File: src/rtl/oled_spi_tx.sv
// Serialises a page-organised 128x64 monochrome framebuffer onto an SSD1306-style
// 4-wire link: one invert command, then per page a page command and its data bytes.
module oled_spi_tx #(
  parameter int CLK_DIV = 2,
  parameter int COLS    = 128,
  parameter int PAGES   = 8
) (
  input  logic       oled_clk,
  input  logic       reset,
  input  logic       start,
  input  logic       invert,
  output logic       busy,
  output logic       done,
  output logic [9:0] fb_addr,
  input  logic [7:0] fb_data,
  output logic       oled_sck,
  output logic       oled_dc,
  output logic       oled_mosi,
  output logic       oled_cs_n
);

  localparam logic [1:0] S_IDLE  = 2'd0;
  localparam logic [1:0] S_LOAD  = 2'd1;
  localparam logic [1:0] S_SHIFT = 2'd2;
  localparam logic [1:0] S_DONE  = 2'd3;

  localparam logic [1:0] K_INV  = 2'd0;
  localparam logic [1:0] K_PAGE = 2'd1;
  localparam logic [1:0] K_DATA = 2'd2;

  localparam logic [7:0] DIV_LAST  = 8'(CLK_DIV - 1);
  localparam logic [6:0] COL_LAST  = 7'(COLS - 1);
  localparam logic [2:0] PAGE_LAST = 3'(PAGES - 1);

  logic [1:0] state;
  logic [1:0] kind;
  logic       load2;
  logic [7:0] div_cnt;
  logic [2:0] bit_cnt;
  logic [6:0] col;
  logic [2:0] page;
  logic       inv_lat;
  logic [7:0] shreg;

  logic [1:0] nxt_kind;
  logic [6:0] nxt_col;
  logic [2:0] nxt_page;
  logic       last;
  logic [7:0] cur_byte;

  // Where the sequence goes after the byte currently on the wire.
  always_comb begin
    nxt_kind = kind;
    nxt_col  = col;
    nxt_page = page;
    last     = 1'b0;
    case (kind)
      K_INV: begin
        nxt_kind = K_PAGE;
        nxt_page = 3'd0;
      end
      K_PAGE: begin
        nxt_kind = K_DATA;
        nxt_col  = 7'd0;
      end
      default: begin
        if (col == COL_LAST) begin
          nxt_col = 7'd0;
          if (page == PAGE_LAST) begin
            last = 1'b1;
          end else begin
            nxt_page = page + 3'd1;
            nxt_kind = K_PAGE;
          end
        end else begin
          nxt_col = col + 7'd1;
        end
      end
    endcase
  end

  always_comb begin
    case (kind)
      K_INV:   cur_byte = 8'hA6 | {7'd0, inv_lat};
      K_PAGE:  cur_byte = 8'hB0 | {5'd0, page};
      default: cur_byte = fb_data;
    endcase
  end

  // fb_addr is updated on entry to LOAD so the read data is ready in LOAD cycle 2.
  always_ff @(posedge oled_clk or posedge reset) begin
    if (reset) begin
      state     <= S_IDLE;
      kind      <= K_INV;
      load2     <= 1'b0;
      div_cnt   <= 8'd0;
      bit_cnt   <= 3'd0;
      col       <= 7'd0;
      page      <= 3'd0;
      inv_lat   <= 1'b0;
      shreg     <= 8'd0;
      busy      <= 1'b0;
      done      <= 1'b0;
      fb_addr   <= 10'd0;
      oled_sck  <= 1'b0;
      oled_dc   <= 1'b0;
      oled_mosi <= 1'b0;
      oled_cs_n <= 1'b1;
    end else begin
      case (state)
        S_IDLE: begin
          if (start) begin
            inv_lat   <= invert;
            page      <= 3'd0;
            col       <= 7'd0;
            kind      <= K_INV;
            fb_addr   <= 10'd0;
            load2     <= 1'b0;
            busy      <= 1'b1;
            oled_cs_n <= 1'b0;
            state     <= S_LOAD;
          end
        end
        S_LOAD: begin
          if (!load2) begin
            load2 <= 1'b1;
          end else begin
            load2     <= 1'b0;
            shreg     <= cur_byte;
            oled_mosi <= cur_byte[7];
            oled_dc   <= (kind == K_DATA);
            div_cnt   <= 8'd0;
            bit_cnt   <= 3'd0;
            state     <= S_SHIFT;
          end
        end
        S_SHIFT: begin
          if (div_cnt != DIV_LAST) begin
            div_cnt <= div_cnt + 8'd1;
          end else begin
            div_cnt <= 8'd0;
            if (!oled_sck) begin
              oled_sck <= 1'b1;
            end else begin
              oled_sck <= 1'b0;
              if (bit_cnt != 3'd7) begin
                bit_cnt   <= bit_cnt + 3'd1;
                shreg     <= {shreg[6:0], 1'b0};
                oled_mosi <= shreg[6];
              end else begin
                bit_cnt <= 3'd0;
                kind    <= nxt_kind;
                page    <= nxt_page;
                col     <= nxt_col;
                fb_addr <= {nxt_page, nxt_col};
                if (last) begin
                  state     <= S_DONE;
                  busy      <= 1'b0;
                  done      <= 1'b1;
                  oled_cs_n <= 1'b1;
                  oled_mosi <= 1'b0;
                  oled_dc   <= 1'b0;
                end else begin
                  state <= S_LOAD;
                end
              end
            end
          end
        end
        default: begin
          done  <= 1'b0;
          state <= S_IDLE;
        end
      endcase
    end
  end

endmodule
File: config.mk
export PLATFORM = asap7
export DESIGN_NAME = oled_spi_tx
export DESIGN_NICKNAME = d
export VERILOG_FILES = /design/src/rtl/oled_spi_tx.sv
export SDC_FILE = /design/constraint.sdc
export NUM_CORES = 1
export LEC_CHECK = 0
export BUFFER_PORTS_ARGS = -buffer_cell BUFx2_ASAP7_75t_R
export CAP_MARGIN = 40
export CORE_MARGIN = 1
export CORE_UTILIZATION = 34
export CORNER = TC
export DETAILED_ROUTE_END_ITERATION = 10
export GPL_TIMING_DRIVEN = 0
export SYNTH_ARGS = -nofsm -noshare
export SYNTH_HDL_FRONTEND = slang
export SYNTH_SLANG_ARGS = --single-unit
File: constraint.sdc
# times in ps, capacitances in fF
create_clock -name oled_clk -period 250 [get_ports oled_clk]
set_input_delay 50 -clock oled_clk [delete_from_list [all_inputs] [get_ports oled_clk]]
set_output_delay 50 -clock oled_clk [all_outputs]
set_load 3 [all_outputs]
==> reports/metrics.yaml, run 1 <==
outcome:
  status: "finished, violations left"
  failed_checks: "negative setup slack"
setup_path:
  reg2reg_depth: 6
  critical_path_class: "flip-flop to flip-flop"
  critPathRequiredTime_ps: 289
  startpoint_type: "flip-flop"
  ff2ff_setup_slack_ps: -30
  worstSetupStartpoint: "state[1]"
  endpoint: "shreg[0]"
  r2r-end: "shreg[0]"
  worstPathArrival_ps: 319
  crit_path_end_kind: "flip-flop"
  r2r_start: "state[1]"
  crit_fanout: 7
pwr:
  power_leakage_nw: 55.4
  p_per_area_nw_per_um2: 5160
  ir_drop_uv: 1840
drt:
  ant_nets: 0
  viasPerCell: 6.49
  routedLengthm2_um: 331
  wl_m3_um: 469
  drt_iter0_drc: 58
  route.detailed.drc: 0
  avgRoutedWirePerCell_um: 1.89
  wl_m4_um: 68
  drt-total-wl_um: 888
  top_layer: "M5"
  first_pass_iters: 3
  vias: 3058
finish:
  utilization_pct: 48.7
  fill_cells: 548
  final_common_cell: "BUFx3"
  stdcell_count: 471
  mostFrequentLayoutCells: "BUFx3 (56), DFFASRHQNx1 (40), TIEHIx1 (40), BUFx2 (36), INVx1 (30)"
  drive_above_1_share_pct: 41.6
  register_area_sq_um: 15.2
  design_area_sq_um: 49.4
  multiInputGateArea_sq_um: 18.4
  n_antenna_cell: 0
  syn_to_final_growth_pct: 39.1
  layout.nets: 408
sta:
  maxSlewHeadroom_pct: 77.7
  setup_viol: 28
  max_freq_mhz: 3580
  skew_ps: 5.65
  period_share_pct: 112
  slew_viol_final: 0
  hold_violations: 0
  layout_setup_ws_ps: -29.6
  rsz0062_at_grt: "yes"
  worstMarginPinSlew_ps: 71.5
  min_period_ps: 280
  tns_ps: -446
floorplan:
  rows: 37
  fp.dieW_um: 12.2
  core-area_sq_um: 101
  ios: 28
  start_util_pct: 35.0
  die_y_um: 12.2
  dieArea_sq_um: 149
clock_tree:
  cts_tree: "done"
  numCtsBuffers: 5
  clock_sink_count: 40
  cts_max_level: 2
  cts-root-buf: "BUFx2"
  clk_pin_slew_ps: 38
  clock_latency_ps: 55
  clockBufferDepth: 2
global_route:
  grt.total_usage_pct: 7.29
  grt_pass1_wl_um: 1400
  grt_max_degree: 28
  grt-ovfl-total: 0
  grt_pass1_vias: 2900
min_path:
  min_path_type: "input port to flip-flop"
placed_design:
  gpl.final_weighted_congestion: 0.537
  place_ws_ps: -38.6
  place.port_buffers: 27
  dp_cells: 401
  dpl.hpwl_um: 575
  place_area_sq_um: 41.8
yosys:
  netlist_area_sq_um: 35.5
  synth_ff_type: "DFFASRHQNx1"
  ys_async_sr_fraction_pct: 100
  ys_seq_elements: 40
  syn_area_per_cell_sq_um: 0.137
  ys_seq_area_share_pct: 42.7
  netlist_instances: 260
  ys_warn_count: 1
  synth_cell_types: 32
run:
  maxCapViolCount: 0
==> registers in the layout, summed over array words and instances, names as in the netlist, 2 cells and up <==
signal	count
state	2
div_cnt	8
shreg	7
bit_cnt	3
kind	2
fb_addr	10
==> timing repair <==
item | in CTS | in global routing
pin swaps | 22 | 24
endpoints found under the hold margin | 0 | 10
setup buffers | 46 | 11
resized for setup | 25 | 19
gates cloned | 4 | 1
setup endpoints to repair | 34 | 36
hold buffers | 0 | 1
==> how the worst min path moves through the flow <==
stage | from | cells after the start | slack (ps) | to
after floorplan | shreg[1] | 1 | 56 | shreg[1]
after global placement | shreg[1] | 1 | 58 | shreg[1]
final | invert | 2 | 10 | inv_lat
after global routing | invert | 2 | 6 | inv_lat
after detailed placement | shreg[2] | 1 | 58 | shreg[2]
after CTS | reset | 2 | 0.2 | div_cnt[4]
==> through the flow <==
step	power, W	hold WS, ps
CTS	0.000255	0.177
floorplan	0.000149	55.7
global placement	0.000153	57.6
global route	0.000262	5.59
detailed placement	0.000155	58.3
finish	0.000255	9.98
==> layout make-up <==
type / count / share of cell area, %
tie: 40 / 3.54
buffer: 10 / 2.92
sequential: 40 / 30.7
clock buffer: 8 / 1.39
inverter: 35 / 3.34
timing repair buffer: 91 / 16.5
tap: 74 / 4.37
multi-input combinational: 173 / 37.2
==> power by group <==
part	internal, W	switching (W)
sequential	0.000132	0.000000642
combinational	0.00000617	0.0000111
clock	0.0000415	0.0000629
==> worst max-delay path, cell delays in order, from the launching register on <==
cell and delay, ps:
DFFASRHQNx1 85, NOR2x1 22, AND5x1 47, AO21x2 35, BUFx3 23, AND4x2 32
AO21x1 17
==> logic make-up after synthesis <==
logic type / Yosys count / share of synthesized area (%)
xor gates and xnor gates: 2 / 0.903
DFF: 40 / 42.7
buffers and inverters: 46 / 7.23
other: 1 / 0.123
AOI/OAI and AO/OA: 88 / 26.9
and+or+nand+nor: 83 / 22.1
==> cells in the mapped netlist, types with 3 or more instances <==
library cell | count | area share (%)
BUFx6f | 3 | 1.2
DFFASRHQNx1 | 40 | 43
AND5x1 | 3 | 0.99
OR3x1 | 19 | 4.7
AND4x2 | 6 | 2.0
AO21x1 | 26 | 6.4
NAND2x1 | 16 | 3.9
AOI22x1 | 3 | 1.2
AND2x2 | 6 | 1.5
OA21x2 | 14 | 4.0
AND4x1 | 5 | 1.4
OAI21x1 | 18 | 5.9
OR4x1 | 6 | 1.7
NOR2x1 | 6 | 1.5
OR2x2 | 3 | 0.74
INVx1 | 35 | 4.3
OA22x2 | 3 | 1.2
AOI21x1 | 10 | 3.3
AO221x1 | 3 | 1.2
OA211x2 | 5 | 1.6
BUFx2 | 7 | 1.4
AND3x1 | 9 | 2.2
==> layer usage <==
metal / up-vias / GRT usage [%]
M7: - / 0
M6: 0 / 0
M5: 0 / 1.63
M4: 21 / 2.00
M3: 147 / 15.9
M2: 1737 / 15.7
M1: 1153 / -
Power figures use the tool's default switching activity.
==> run 2: changes to the inputs <==
--- a/config.mk
+++ b/config.mk
@@ -6,8 +6,7 @@
 export NUM_CORES = 1
 export LEC_CHECK = 0
 export BUFFER_PORTS_ARGS = -buffer_cell BUFx2_ASAP7_75t_R
-export CAP_MARGIN = 40
-export CORE_MARGIN = 1
+export CORE_MARGIN = 1.5
 export CORE_UTILIZATION = 34
 export CORNER = TC
 export DETAILED_ROUTE_END_ITERATION = 10
==> run 2 against run 1 <==
Net effect:
- the run still ends with negative setup slack unresolved
- register-to-register slack worse by 2 ps
- design area shrank 2.3%
- worst setup slack worse by 2.1 ps
- critical path depth grew 1
- combinational power hardly changed
- first-iteration DRC count rose by 48%
- sequential power hardly changed
- die area grew 17%
- worst hold slack improved by 3.2 ps
- largest cell class unchanged
- clock skew is 0.78 ps higher
- count of clock-buffer cells in the layout stayed put
==> reports/metrics.yaml, run 2 (same netlist as run 1, synthesis figures left out) <==
outcome:
  status: "finished, violations left"
  failed_checks: "negative setup slack"
clock_tree:
  clockBufferDepth: 2
  clock_latency_ps: 55
  cts_tree: "done"
  clock_sink_count: 40
  cts_max_level: 2
  clk_pin_slew_ps: 37
  numCtsBuffers: 5
  cts-root-buf: "BUFx2"
pwr:
  comb_power_share_pct: 6.8
  p_per_area_nw_per_um2: 5250
  p_switching_w: 0.0000730
  p_clk_share_pct: 40.6
  seq_power_share_pct: 52.6
  p_int_w: 0.000180
  swShare_pct: 28.8
  power_leakage_nw: 53.0
  ir_drop_uv: 1650
  power_w: 0.000253
finish:
  n_antenna_cell: 0
  fill_cells: 548
  reg.largest.list: "fb_addr: 10 flops, div_cnt: 8 flops, shreg: 7 flops"
  regMostFlops: "fb_addr"
  design_area_sq_um: 48.2
  final_common_cell: "BUFx3"
  utilization_pct: 47.3
  largest_reg_flops: 10
  syn_to_final_growth_pct: 35.9
  mostFrequentLayoutCells: "BUFx3 (45), DFFASRHQNx1 (40), TIEHIx1 (40), BUFx2 (33), INVx1 (30)"
  layout.nets: 394
  drive_above_1_share_pct: 38.4
global_route:
  grt_pass1_vias: 2776
  grt_pass1_wl_um: 1360
  grt-ovfl-total: 0
  grt.total_usage_pct: 5.89
  grt_max_degree: 28
floorplan:
  fp.dieW_um: 13.2
  ios: 28
  start_util_pct: 34.8
  dieArea_sq_um: 175
  rows: 37
  core-area_sq_um: 102
  die_y_um: 13.2
sta:
  layout_setup_ws_ps: -31.7
  period_share_pct: 113
  rsz0062_at_grt: "yes"
  hold_violations: 0
  maxSlewHeadroom_pct: 77.3
  skew_ps: 6.43
  min_period_ps: 282
  worstMarginPinSlew_ps: 72.5
  max_freq_mhz: 3550
  tns_ps: -602
  slew_viol_final: 0
  setup_viol: 32
placed_design:
  gpl.final_weighted_congestion: 0.525
  place.port_buffers: 27
  place_area_sq_um: 41.8
  dpl.hpwl_um: 591
  place_ws_ps: -37.3
setup_path:
  worstPathArrival_ps: 322
  path_delay_family: "simple AND/OR/NAND/NOR gates"
  r2r-end: "bit_cnt[1]"
  slowest_delay_ps: 78
  startpoint_type: "flip-flop"
  critPathRequiredTime_ps: 290
  critical_path_class: "flip-flop to flip-flop"
  ff2ff_setup_slack_ps: -32
  path_cells: "BUFx3, NOR2x2, AND5x2, AO21x2, BUFx6f, AND3x1, OA22x2"
  crit_fanout: 8
  crit_slowest_cell: "DFFASRHQNx1"
  r2r_start: "state[1]"
  crit_buf_inv: 2
  crit_path_end_kind: "flip-flop"
  reg2reg_depth: 7
drt:
  viasPerCell: 6.47
  route.detailed.drc: 0
  first_pass_iters: 3
  vias: 2958
  drt_iter0_drc: 86
  ant_nets: 0
  drt-total-wl_um: 849
  avgRoutedWirePerCell_um: 1.86
min_path:
  min_from: "invert"
  hold_depth: 2
  min_to: "inv_lat"
  min_path_type: "input port to flip-flop"
run:
  maxCapViolCount: 0
==> run 2: how the worst max path moves through the flow <==
stage          slack [ps]          to       start  cells past startpoint
3_3_place_gp          -37  fb_addr[1]    state[1]                      6
2_1_floorplan         -17  fb_addr[0]  div_cnt[4]                      6
4_1_cts               -32  fb_addr[7]  div_cnt[5]                      6
5_1_grt               -39  bit_cnt[1]    state[1]                      7
3_5_place_dp          -37  fb_addr[1]    state[1]                      6
6_report              -32  bit_cnt[1]    state[1]                      7
==> run 2: power by group through the flow <==
stage | combinational [W] | clock [W] | sequential [W]
5_1_grt | 0.0000186 | 0.000111 | 0.000133
4_1_cts | 0.0000172 | 0.000104 | 0.000133
3_3_place_gp | 0.0000151 | 0 | 0.000138
6_report | 0.0000173 | 0.000103 | 0.000133
2_1_floorplan | 0.0000108 | 0 | 0.000138
3_5_place_dp | 0.0000170 | 0 | 0.000138
==> run 2: final cells by class <==
cell class                 count  area (sq um)  share of cell area (%)
buffer                        11          1.53                    3.17
clock buffer                   8         0.685                    1.42
inverter                      35          1.63                    3.38
multi-input combinational    173          18.2                    37.7
sequential                    40          15.2                    31.4
tap                           74          2.16                    4.47
tie                           40          1.75                    3.63
timing repair buffer          76          7.12                    14.7
==> run 2: worst register-to-register path, delay by kind of cell (launching register included) <==
kind	cells	stage delay, ps
and+or+nand+nor	3	81
DFF	1	78
buffers and inverters	2	56
AOI/OAI and AO/OA	2	53
==> run 2: repair_timing <==
action / in CTS / in global routing
gates cloned: 2 / 1
gates resized for setup: 22 / 15
hold endpoints to repair: 1 / 0
endpoints found under the setup margin: 33 / 37
pin swaps: 22 / 14
setup buffers: 29 / 15
hold buffers: 1 / 0
==> run 2: stage by stage <==
stage | std cells | hold slack [ps]
finish | 457 | 13.2
global route | 457 | 6.01
CTS | 441 | 10.4
detailed placement | 401 | 58.3
global placement | 400 | 57.6
floorplan | 299 | 55.7
==> run 2: layer usage <==
metal	track usage [%]	up-vias	wire, um
M1	-	1125	-
M2	12.8	1678	335
M3	12.7	132	444
M4	1.46	23	48
M5	1.50	0	21
M6	0	0	0
M7	0	-	0
